[src/rtl/fetch_unit.sv]
// Instruction fetch stage: PC register, single-outstanding imem fetch and a
// registered valid/ready slot toward decode, flushed by execute redirects.
module fetch_unit #(
    parameter int unsigned       XLEN      = 32,
    parameter logic [XLEN-1:0]   RESET_PC  = '0,
    parameter logic [XLEN-1:0]   NOP_INSTR = XLEN'(32'h0000_0013)
) (
    input  logic            clk,
    input  logic            rst,
    output logic            imem_req,
    output logic [XLEN-1:0] imem_addr,
    input  logic            imem_gnt,
    input  logic            imem_rvalid,
    input  logic [XLEN-1:0] imem_rdata,
    input  logic            redirect,
    input  logic [XLEN-1:0] redirect_target,
    output logic            instr_valid,
    input  logic            instr_ready,
    output logic [XLEN-1:0] instr,
    output logic [XLEN-1:0] instr_pc,
    output logic [XLEN-1:0] instr_pc_plus4
);

    typedef enum logic {
        S_REQ  = 1'b0,
        S_WAIT = 1'b1
    } state_t;

    typedef struct packed {
        logic            valid;
        logic [XLEN-1:0] instr;
        logic [XLEN-1:0] pc;
    } slot_t;

    state_t          state;
    logic [XLEN-1:0] fetch_pc;
    logic            discard;
    slot_t           slot;

    logic            xfer;
    logic            slot_free;
    logic            fire;
    logic [XLEN-1:0] redirect_pc;

    assign xfer        = slot.valid && instr_ready;
    assign slot_free   = !slot.valid || instr_ready;
    assign redirect_pc = {redirect_target[XLEN-1:2], 2'b00};

    // Request is suppressed on redirect so the stale fetch_pc can never be granted.
    assign imem_req  = !rst && !redirect && (state == S_REQ) && slot_free;
    assign imem_addr = rst ? RESET_PC : fetch_pc;
    assign fire      = imem_req && imem_gnt;

    assign instr_valid    = slot.valid;
    assign instr          = slot.instr;
    assign instr_pc       = slot.pc;
    assign instr_pc_plus4 = slot.pc + XLEN'(4);

    always_ff @(posedge clk) begin
        if (rst) begin
            state      <= S_REQ;
            fetch_pc   <= RESET_PC;
            discard    <= 1'b0;
            slot.valid <= 1'b0;
            slot.instr <= NOP_INSTR;
            slot.pc    <= '0;
        end else if (redirect) begin
            fetch_pc   <= redirect_pc;
            slot.valid <= 1'b0;
            slot.instr <= NOP_INSTR;
            // A response still in flight belongs to the wrong path.
            if (state == S_WAIT) begin
                if (imem_rvalid) begin
                    discard <= 1'b0;
                    state   <= S_REQ;
                end else begin
                    discard <= 1'b1;
                end
            end
        end else begin
            if (xfer)
                slot.valid <= 1'b0;
            case (state)
                S_REQ: begin
                    if (fire)
                        state <= S_WAIT;
                end
                S_WAIT: begin
                    if (imem_rvalid) begin
                        state <= S_REQ;
                        if (discard) begin
                            discard <= 1'b0;
                        end else begin
                            slot     <= '{valid: 1'b1, instr: imem_rdata, pc: fetch_pc};
                            fetch_pc <= fetch_pc + XLEN'(4);
                        end
                    end
                end
            endcase
        end
    end

endmodule

[config.mk]
export PLATFORM = ihp-sg13g2
export DESIGN_NAME = fetch_unit
export DESIGN_NICKNAME = d
export VERILOG_FILES = /design/src/rtl/fetch_unit.sv
export SDC_FILE = /design/constraint.sdc
export NUM_CORES = 1
export LEC_CHECK = 0
export ABC_AREA = 1
export BUFFER_PORTS_ARGS = -buffer_cell sg13g2_buf_2
export CAP_MARGIN = 20
export CORE_MARGIN = 17
export CORE_UTILIZATION = 45
export DETAILED_ROUTE_END_ITERATION = 16
export PLACE_DENSITY = 0.73
export SYNTH_ARGS = -nofsm -noshare
export SYNTH_HDL_FRONTEND = slang
export SYNTH_SLANG_ARGS = --single-unit
[constraint.sdc]
create_clock -name clk -period 3.2 [get_ports clk]
set_clock_uncertainty 0.15 [all_clocks]
set_input_delay 0.48 -clock clk [delete_from_list [all_inputs] [get_ports clk]]
set_output_delay 0.48 -clock clk [all_outputs]
set_load 0.1 [all_outputs]
==> flow_metrics.env, run 1 <==
export IMPL_insertion_delay_ns=0.29
export IMPL_violations="max-fanout violations"
export IMPL_synthesis_area_sq_um=9146
export IMPL_ir_worst_vdd_v=0.003894
export IMPL_slowest_stage="dfrbpq_2"
export IMPL_synth_compound_area_share_pct=20.24
export IMPL_internal_power_mw=2.521
export IMPL_outcome="complete, but fails checks"
export IMPL_powerDensity_nw_per_um2=242.8
export IMPL_critical_path_max_stage_delay_ns=0.20
export IMPL_tapCellCount=0
export IMPL_tightest_slew_ns=0.3509
export IMPL_clk_path_buf_depth=2
export IMPL_crit_arrival_ns=2.56
export IMPL_hold_start="discard$_SDFFE_PP0P_"
export IMPL_p_seq_share_pct=53.0
export IMPL_drive_gt1_share_pct=23.59
export IMPL_synth_area_mux_share_pct=0
export IMPL_total_power_mw=3.141
export IMPL_overflow=0
export IMPL_use_metal4_pct=0.02899
export IMPL_ff2ff_path_depth=15
export IMPL_p_leak_nw=506.8
export IMPL_synthCells=627
export IMPL_grt_use_total_pct=8.789
export IMPL_cts_hold_buffers=0
export IMPL_fin_crit_ns=3.186
export IMPL_synth_seq_cells=95
export IMPL_r2r_end="fetch_pc[28]$_SDFFE_PP0P_"
export IMPL_drtAntennaViolNets=0
export IMPL_ys_seq_area_share_pct=50.89
export IMPL_cp_start_kind="flip-flop"
export IMPL_hold_violations=0
export IMPL_yosys_area_share_simple_pct=15.02
export IMPL_cp_data_required_time_ns=2.57
export IMPL_fin_hold_ws_ns=0.1395
export IMPL_cp_common_cell="buf_1"
export IMPL_initial_utilization_pct=46.03
export IMPL_dp_cells=927
export IMPL_grt_pass1_vias=4960
export IMPL_drc=0
export IMPL_endpoint_kind="output pin"
export IMPL_cts_buffers=17
export IMPL_rows=37
export IMPL_vias=4936
export IMPL_holdCritPathClass="flip-flop to flip-flop"
export IMPL_p_comb_share_pct=9.9
export IMPL_synth_main_ff_cell="dfrbpq_1"
export IMPL_power_share_clock_pct=37.0
export IMPL_clk_pin_slew_worst_paths_ns=0.03
export IMPL_grt_pass1_wl_microns=31750
export IMPL_diodes=0
export IMPL_place_area_sq_um=11670
export IMPL_setup_violations=0
export IMPL_synth_comb_area_leader="compound AO/OA/AOI/OAI gates"
export IMPL_drv_fanout=1
export IMPL_synth_cell_types=27
export IMPL_antenna_found_initial=0
export IMPL_area_growth_pct=41.48
export IMPL_die_area_sq_um=31180
export IMPL_grt_start_max_net_pins=17
export IMPL_synth_xor_area_share_pct=3.968
export IMPL_gp_congestion=0.5827
export IMPL_swShare_pct=19.75
export IMPL_hold_path_end="discard$_SDFFE_PP0P_"
export IMPL_via_per_inst=4.976
export IMPL_yosys_warnings=1
export IMPL_relSlewSlack_pct=86.01
export IMPL_port_buffers=191
export IMPL_cp_num_buf_inv=21
export IMPL_gr_usage_metal3_pct=14.96
export IMPL_drtIter0Drc=265
export IMPL_nets=1049
export IMPL_h_tree_depth=4
export IMPL_die_w_microns=176.6
export IMPL_drt_wl_total_microns=21220
export IMPL_wire_per_inst_microns=21.39
export IMPL_dpl_hpwl_microns=16880
export IMPL_clockRootBuffer="buf_8"
export IMPL_fin_cells=992
export IMPL_crit_fanout=5
export IMPL_final_area_sq_um=12940
export IMPL_worstSetupStartpoint="instr_pc[2]$_SDFFE_PP0P_"
export IMPL_rsz0062_at_grt="yes"
export IMPL_tritoncts="built"
export IMPL_hold_path_depth=2
export IMPL_drt_pass1_iter_count=4
export IMPL_post_route_period_util_pct=99.56
export IMPL_busiest_layer="Metal2"
export IMPL_rrSetupSlack_ns=0.47
export IMPL_ioPinCount=200
export IMPL_fp_dieH_microns=176.6
export IMPL_path_class="flip-flop to output pin"
export IMPL_core_area_sq_um=19870
export IMPL_clock_sinks=95
export IMPL_fmaxAchievable_mhz=313.9
export IMPL_slew_viol_final=0
export IMPL_syn_area_per_cell_sq_um=14.59
export IMPL_metal2_usage_pct=20.77
export IMPL_drv_cap=0
export IMPL_r2r_start="fetch_pc[2]$_SDFFE_PP0P_"
export IMPL_crit_family="buffers and inverters"
export IMPL_power_switching_uw=620.3
## cell usage after synthesis, types with 5 or more instances
cell type / instances / share of area, %
a21oi_1: 101 / 10
a22oi_1: 28 / 3.3
buf_1: 41 / 3.3
dfrbpq_1: 95 / 51
inv_1: 101 / 6.0
nand2_1: 43 / 3.4
nand2_2: 5 / 0.60
nand3_1: 25 / 2.5
nor2_1: 52 / 4.1
nor2b_1: 8 / 0.79
nor3_1: 9 / 0.89
o21ai_1: 68 / 6.7
xnor2_1: 21 / 3.3
## worst max path at each step
stage / end / cells past startpoint
after floorplan: instr_pc_plus4[30] / 18
after CTS: instr_pc_plus4[31] / 18
after detailed placement: instr_pc_plus4[30] / 18
after global routing: instr_pc_plus4[31] / 18
final: instr_pc_plus4[10] / 27
after global placement: instr_pc_plus4[30] / 18
## worst register-to-register path, delay by kind of cell, from the launching register on
family / cells / stage delay [ns]
simple gates: 13 / 2.06
buf+inv: 2 / 0.21
flops: 1 / 0.23
## stage by stage
stage | worst slack (ns) | util [%] | setup TNS (ns)
finish | 0.01400 | 65.12 | 0
global route | -0.2579 | 65.12 | -1.522
CTS | 0.001453 | 63.33 | 0
detailed placement | 0.1209 | 58.72 | 0
global placement | 0.1881 | 58.72 | 0
floorplan | -0.2875 | - | -1.328
## cells by family after synthesis
| group | count (synthesis) |
|---|---|
| simple gates | 162 |
| compound gates | 198 |
| xor+xnor | 25 |
| flops | 95 |
| other cells | 2 |
| buf+inv | 145 |
## cell type report
type | count | area, sq um
clock inverter | 1 | 5.443
timing repair buffer | 278 | 2531
multi-input combinational | 385 | 3609
tie | 101 | 733.0
fill | 1067 | 6931
clock buffer | 31 | 851.0
sequential | 95 | 4661
inverter | 101 | 549.8
## power by group through the flow
stage          clock network [mW]  logic, mW  registers (mW)
2_1_floorplan                   0      0.179            1.72
3_5_place_dp                    0      0.305            1.68
5_1_grt                      1.24      0.335            1.67
4_1_cts                      1.19      0.307            1.67
3_3_place_gp                    0      0.304            1.68
6_report                     1.16      0.312            1.67
## flip-flops by register name, indices dropped and copies added, names as in the netlist
| name | flops |
|---|---|
| instr | 32 |
| state | 1 |
| instr_pc | 30 |
| discard | 1 |
| instr_valid | 1 |
| fetch_pc | 30 |
## routing by layer
| layer | vias up | wire, microns |
|---|---|---|
| Metal1 | 2746 | - |
| Metal2 | 2115 | 10990 |
| Metal3 | 71 | 9855 |
| Metal4 | 4 | 364 |
| Metal5 | - | 12 |
## repair_timing
item | CTS | global route
endpoints found under the setup margin | 7 | 10
setup buffers | 4 | 29
gates cloned | 0 | 0
gates resized for setup | 5 | 20
pin swaps | 5 | 11
## placed cells by master (no fill, tap or decap)
master    count
buf_2       180
nor2b_2       3
nor3_2        4
inv_1       102
a21oi_2       2
a22oi_1      28
and2_2        1
nor2_2        4
nand2_2       6
buf_16       16
nand2_1      42
xor2_1        4
a221oi_1      1
nand4_1       4
buf_4         1
nand3b_1      2
tiehi        95
dfrbpq_2      4
dfrbpq_1     91
a21oi_1      99
and3_1        1
o21ai_1      68
buf_8        12
nand2b_1      1
nor3_1        9
nor2b_1       8
nor2_1       51
and3_2        1
buf_1       100
tielo         6
nand3_1      25
xnor2_1      21
Note: power is estimated with default switching activity, not from simulation.
==> inputs of run 2 (changes only) <==
Settings changed: CELL_PAD_IN_SITES_DETAIL_PLACEMENT set to 0, CELL_PAD_IN_SITES_GLOBAL_PLACEMENT set to 1, CORE_UTILIZATION 45 to 39, CTS_BUF_LIST set to sg13g2_buf_4 sg13g2_buf_8 sg13g2_buf_16, PLACE_DENSITY 0.73 to unset, PLACE_DENSITY_LB_ADDON set to 0.1, RECOVER_POWER set to 50.
==> run 2 against run 1 <==
Compared with the run above:
- global-route usage decreased by 0.30 points
- largest cell class unchanged
- register-to-register slack about the same
- the flow finishes with violations (max-fanout violations, negative setup slack)
- cell count increased by 8.8%
- worst setup slack got worse by 0.071 ns
- core utilization decreased by 6.4 points
- first-iteration DRC count decreased by 3.8%
- critical endpoint is now instr_pc_plus4[5]
- die area increased by 12%
- combinational power increased by 2%
- sequential share of layout area decreased by 1.6 points
==> flow_metrics.env, run 2 (synthesis gave the netlist of run 1 again) <==
export IMPL_relSlewSlack_pct=82.59
export IMPL_metal3_length_microns=10920
export IMPL_die_w_microns=187.1
export IMPL_clock_sinks=95
export IMPL_port_buffers=191
export IMPL_core_area_sq_um=23080
export IMPL_fmaxAchievable_mhz=307.0
export IMPL_diodes=0
export IMPL_final_area_sq_um=13550
export IMPL_hold_violations=0
export IMPL_cp_data_required_time_ns=2.57
export IMPL_top_register="instr"
export IMPL_dpl_hpwl_microns=17990
export IMPL_clockRootBuffer="buf_8"
export IMPL_ff2ff_path_depth=15
export IMPL_insertion_delay_ns=0.30
export IMPL_tightest_slew_ns=0.4365
export IMPL_slowest_stage="dfrbpq_2"
export IMPL_post_route_period_util_pct=101.8
export IMPL_largest_reg_flops=32
export IMPL_hold_path_depth=2
export IMPL_h_tree_depth=4
export IMPL_via_per_inst=5.011
export IMPL_slew_viol_final=0
export IMPL_drt_pass1_iter_count=4
export IMPL_crit_arrival_ns=2.63
export IMPL_endpoint_kind="output pin"
export IMPL_fin_ws_ns=-0.05750
export IMPL_drv_cap=0
export IMPL_ioPinCount=200
export IMPL_drc=0
export IMPL_setup_violations=3
export IMPL_p_leak_nw=668.2
export IMPL_antenna_found_initial=0
export IMPL_drtIter0Drc=255
export IMPL_critical_path_max_stage_delay_ns=0.20
export IMPL_die_area_sq_um=35020
export IMPL_drtAntennaViolNets=0
export IMPL_place_area_sq_um=11650
export IMPL_final_cell_mix="buf_1 (195), buf_2 (154), inv_1 (116), a21oi_1 (100), tiehi (95)"
export IMPL_cts_buffers=17
export IMPL_rows=40
export IMPL_path_class="flip-flop to output pin"
export IMPL_tns_ns=-0.1077
export IMPL_tapCellCount=0
export IMPL_drv_fanout=1
export IMPL_violations="max-fanout violations, negative setup slack"
export IMPL_cts_hold_buffers=0
export IMPL_total_power_mw=3.131
export IMPL_powerDensity_nw_per_um2=231.1
export IMPL_grt_start_max_net_pins=17
export IMPL_overflow=0
export IMPL_nets=1136
export IMPL_grt_pass1_vias=5172
export IMPL_gp_congestion=0.5778
export IMPL_vias=5407
export IMPL_grt_pass1_wl_microns=33670
export IMPL_rsz0062_at_grt="yes"
export IMPL_tritoncts="built"
export IMPL_clk_path_buf_depth=2
export IMPL_ir_worst_vdd_v=0.003204
export IMPL_fin_crit_ns=3.257
export IMPL_layout_commonest_cell="buf_1"
export IMPL_drt_wl_total_microns=24280
export IMPL_crit_fanout=4
export IMPL_area_growth_pct=48.13
export IMPL_initial_utilization_pct=39.63
export IMPL_outcome="complete, but fails checks"
export IMPL_cp_start_kind="flip-flop"
export IMPL_clk_pin_slew_worst_paths_ns=0.03
export IMPL_grt_use_total_pct=8.490
export IMPL_cp_common_cell="buf_1"
export IMPL_fp_dieH_microns=187.1
export IMPL_wl_metal4_microns=714
export IMPL_drive_gt1_share_pct=19.74
export IMPL_holdCritPathClass="flip-flop to flip-flop"
export IMPL_metal2_length_microns=12650
export IMPL_wire_per_inst_microns=22.50
## run 2: where the power goes
| group | internal (mW) | total, mW | switching, mW |
|---|---|---|---|
| clock | 0.763 | 1.15 | 0.383 |
| combinational | 0.0794 | 0.319 | 0.239 |
| sequential | 1.65 | 1.67 | 0.0202 |
| total | 2.49 | 3.13 | 0.642 |
## run 2: final timing paths
check | end | slack (ns) | startpoint
hold / removal | discard$_SDFFE_PP0P_ | 0.14 | discard$_SDFFE_PP0P_
setup reg to reg | fetch_pc[28]$_SDFFE_PP0P_ | 0.46 | fetch_pc[3]$_SDFFE_PP0P_
setup / recovery | instr_pc_plus4[5] | -0.06 | instr_pc[3]$_SDFFE_PP0P_
hold reg to reg | discard$_SDFFE_PP0P_ | 0.14 | discard$_SDFFE_PP0P_
## run 2: area by class of cell
class | count | area, sq um
fill | 1315 | 9531
sequential | 95 | 4661
multi-input combinational | 385 | 3611
timing repair buffer | 365 | 3163
clock buffer | 17 | 749.3
tie | 101 | 733.0
inverter | 101 | 549.8
clock inverter | 15 | 81.65
## run 2: worst max-delay path: cells and delay by family (launching register included)
family        cells  cell delay [ns]
buf+inv          26             1.91
simple gates      1             0.13
flops             1             0.20
xor+xnor          1             0.11
## run 2: per-stage QoR
step	utilization [%]	hold slack, ns	cells	setup slack [ns]
final	58.70	0.1367	1079	-0.05750
after global routing	58.70	0.1578	1079	-0.2543
after CTS	54.37	0.1361	960	0.00009481
after detailed placement	50.47	0.1395	924	0.1087
after floorplan	-	0.1125	726	-0.2875
after global placement	50.47	0.1213	924	0.1729
## run 2: metal layers
metal | global-route usage (%) | up-vias | part of all wire (%)
Metal1 | - | 2923 | -
Metal2 | 20.75 | 2355 | 52
Metal3 | 13.81 | 129 | 45
Metal4 | 0.1545 | 0 | 2.9
Metal5 | 0 | - | 0
## run 2: repair_timing
action | CTS | global route
endpoints found under the setup margin | 6 | 14
pin swaps | 3 | 11
setup buffers | 4 | 121
resized for setup | 7 | 28
==> inputs of run 3 (changes only) <==
Settings changed: MAX_ROUTING_LAYER set to Metal4.
==> run 3 against run 2 <==
Compared with the run above:
- the flow still finishes with violations (max-fanout violations, negative setup slack)
- sequential share of layout area is 0.088 points higher
- worst setup slack worse by 0.075 ns
- sequential power hardly changed
- first-iteration DRC count is 3.5% higher
- combinational power hardly changed
- wire length is 0.82% higher
- largest power group unchanged
- highest routed layer unchanged
==> flow_metrics.env, run 3 (synthesis gave the netlist of run 1 again) <==
export IMPL_drtAntennaViolNets=0
export IMPL_slowest_stage="dfrbpq_2"
export IMPL_post_route_period_util_pct=104.1
export IMPL_top_register="instr"
export IMPL_drt_pass1_iter_count=4
export IMPL_area_growth_pct=47.75
export IMPL_initial_utilization_pct=39.63
export IMPL_drv_cap=0
export IMPL_path_class="flip-flop to output pin"
export IMPL_via_per_inst=5.049
export IMPL_drv_fanout=1
export IMPL_drc=0
export IMPL_vias=5448
export IMPL_place_area_sq_um=11650
export IMPL_fmaxAchievable_mhz=300.0
export IMPL_final_cell_mix="buf_1 (197), buf_2 (153), inv_1 (116), a21oi_1 (100), tiehi (95)"
export IMPL_diodes=0
export IMPL_clk_path_buf_depth=2
export IMPL_grt_pass1_vias=5200
export IMPL_largest_reg_flops=32
export IMPL_fp_dieH_microns=187.1
export IMPL_h_tree_depth=4
export IMPL_ioPinCount=200
export IMPL_cp_start_kind="flip-flop"
export IMPL_dpl_worst_slack_ns=0.1087
export IMPL_grt_start_max_net_pins=17
export IMPL_holdCritPathClass="flip-flop to flip-flop"
export IMPL_ir_worst_vdd_v=0.003207
export IMPL_slew_viol_final=0
export IMPL_cts_hold_buffers=0
export IMPL_p_leak_nw=668.4
export IMPL_cp_data_required_time_ns=2.57
export IMPL_port_buffers=191
export IMPL_clockRootBuffer="buf_8"
export IMPL_critical_path_max_stage_delay_ns=0.20
export IMPL_relSlewSlack_pct=82.58
export IMPL_total_power_mw=3.132
export IMPL_dpl_hpwl_microns=17990
export IMPL_fin_crit_ns=3.333
export IMPL_overflow=0
export IMPL_outcome="complete, but fails checks"
export IMPL_fin_ws_ns=-0.1328
export IMPL_endpoint_kind="output pin"
export IMPL_drive_gt1_share_pct=19.37
export IMPL_tritoncts="built"
export IMPL_fillers=1320
export IMPL_grt_pass1_wl_microns=33780
export IMPL_antenna_found_initial=0
export IMPL_layout_commonest_cell="buf_1"
export IMPL_die_w_microns=187.1
export IMPL_tightest_slew_ns=0.4369
export IMPL_clock_sinks=95
export IMPL_die_area_sq_um=35020
export IMPL_powerDensity_nw_per_um2=231.8
export IMPL_crit_fanout=4
export IMPL_cp_common_cell="buf_1"
export IMPL_utilization_pct=58.55
export IMPL_violations="max-fanout violations, negative setup slack"
export IMPL_rows=40
export IMPL_rsz0062_at_grt="yes"
export IMPL_wire_per_inst_microns=22.68
export IMPL_cts_buffers=17
export IMPL_core_area_sq_um=23080
export IMPL_crit_arrival_ns=2.70
export IMPL_insertion_delay_ns=0.30
export IMPL_nets=1136
export IMPL_gp_congestion=0.7245
export IMPL_tapCellCount=0
export IMPL_setup_violations=5
export IMPL_hold_violations=0
export IMPL_final_area_sq_um=13510
export IMPL_clk_pin_slew_worst_paths_ns=0.03
export IMPL_drt_wl_total_microns=24480
export IMPL_drtIter0Drc=264
export IMPL_grt_use_total_pct=11.76
==> run 3: cell count changes in the layout (fill, tap and decap cells not counted) <==
cell     change
buf_8        -2
buf_1        +2
nor2b_2      -2
buf_2        -1
buf_4        +1
nor2b_1      +2
==> run 3: routing by layer <==
| layer | GRT usage (%) | wire length (microns) | vias up |
|---|---|---|---|
| Metal5 | - | 0 | - |
| Metal4 | 0.1288 | 907 | 0 |
| Metal3 | 13.84 | 10840 | 138 |
| Metal2 | 20.73 | 12730 | 2391 |
| Metal1 | - | - | 2919 |
==> run 3: cell type report <==
cell class / instances / area (sq um) / share of cell area, %
clock inverter: 15 / 81.65 / 0.6042
tie: 101 / 733.0 / 5.424
clock buffer: 17 / 749.3 / 5.545
timing repair buffer: 365 / 3135 / 23.20
multi-input combinational: 385 / 3603 / 26.66
sequential: 95 / 4661 / 34.49
inverter: 101 / 549.8 / 4.068
==> run 3: report_power, final <==
| group | internal (mW) | switching, mW | total (mW) |
|---|---|---|---|
| logic | 0.0790 | 0.240 | 0.319 |
| registers | 1.65 | 0.0203 | 1.67 |
| clock network | 0.763 | 0.384 | 1.15 |
==> run 3: worst max-delay path, delay by kind of cell (launching register included) <==
kind	cells	cell delay (ns)
and+or+nand+nor	1	0.16
buffers and inverters	26	1.92
DFF	1	0.20
xor gates and xnor gates	1	0.12
==> run 3: repair_timing <==
action | in CTS | in global routing
resized for setup | 7 | 21
setup buffers | 4 | 121
endpoints found under the setup margin | 6 | 14
pin swaps | 3 | 11
==> run 3: path summary, 6_finish.rpt <==
check / from / slack (ns) / cells past startpoint / to
setup / recovery: instr_pc[2]$_SDFFE_PP0P_ / -0.13 / 28 / instr_pc_plus4[5]
hold / removal: discard$_SDFFE_PP0P_ / 0.14 / 2 / discard$_SDFFE_PP0P_
setup reg to reg: fetch_pc[3]$_SDFFE_PP0P_ / 0.45 / 15 / fetch_pc[28]$_SDFFE_PP0P_
hold reg to reg: discard$_SDFFE_PP0P_ / 0.14 / 2 / discard$_SDFFE_PP0P_
==> run 3: metrics by stage <==
stage	hold slack (ns)	std cells	setup TNS [ns]
finish	0.1367	1079	-0.3763
global route	0.1578	1079	-2.428
CTS	0.1361	960	0
detailed placement	0.1395	924	0
global placement	0.1213	924	0
floorplan	0.1125	726	-1.328
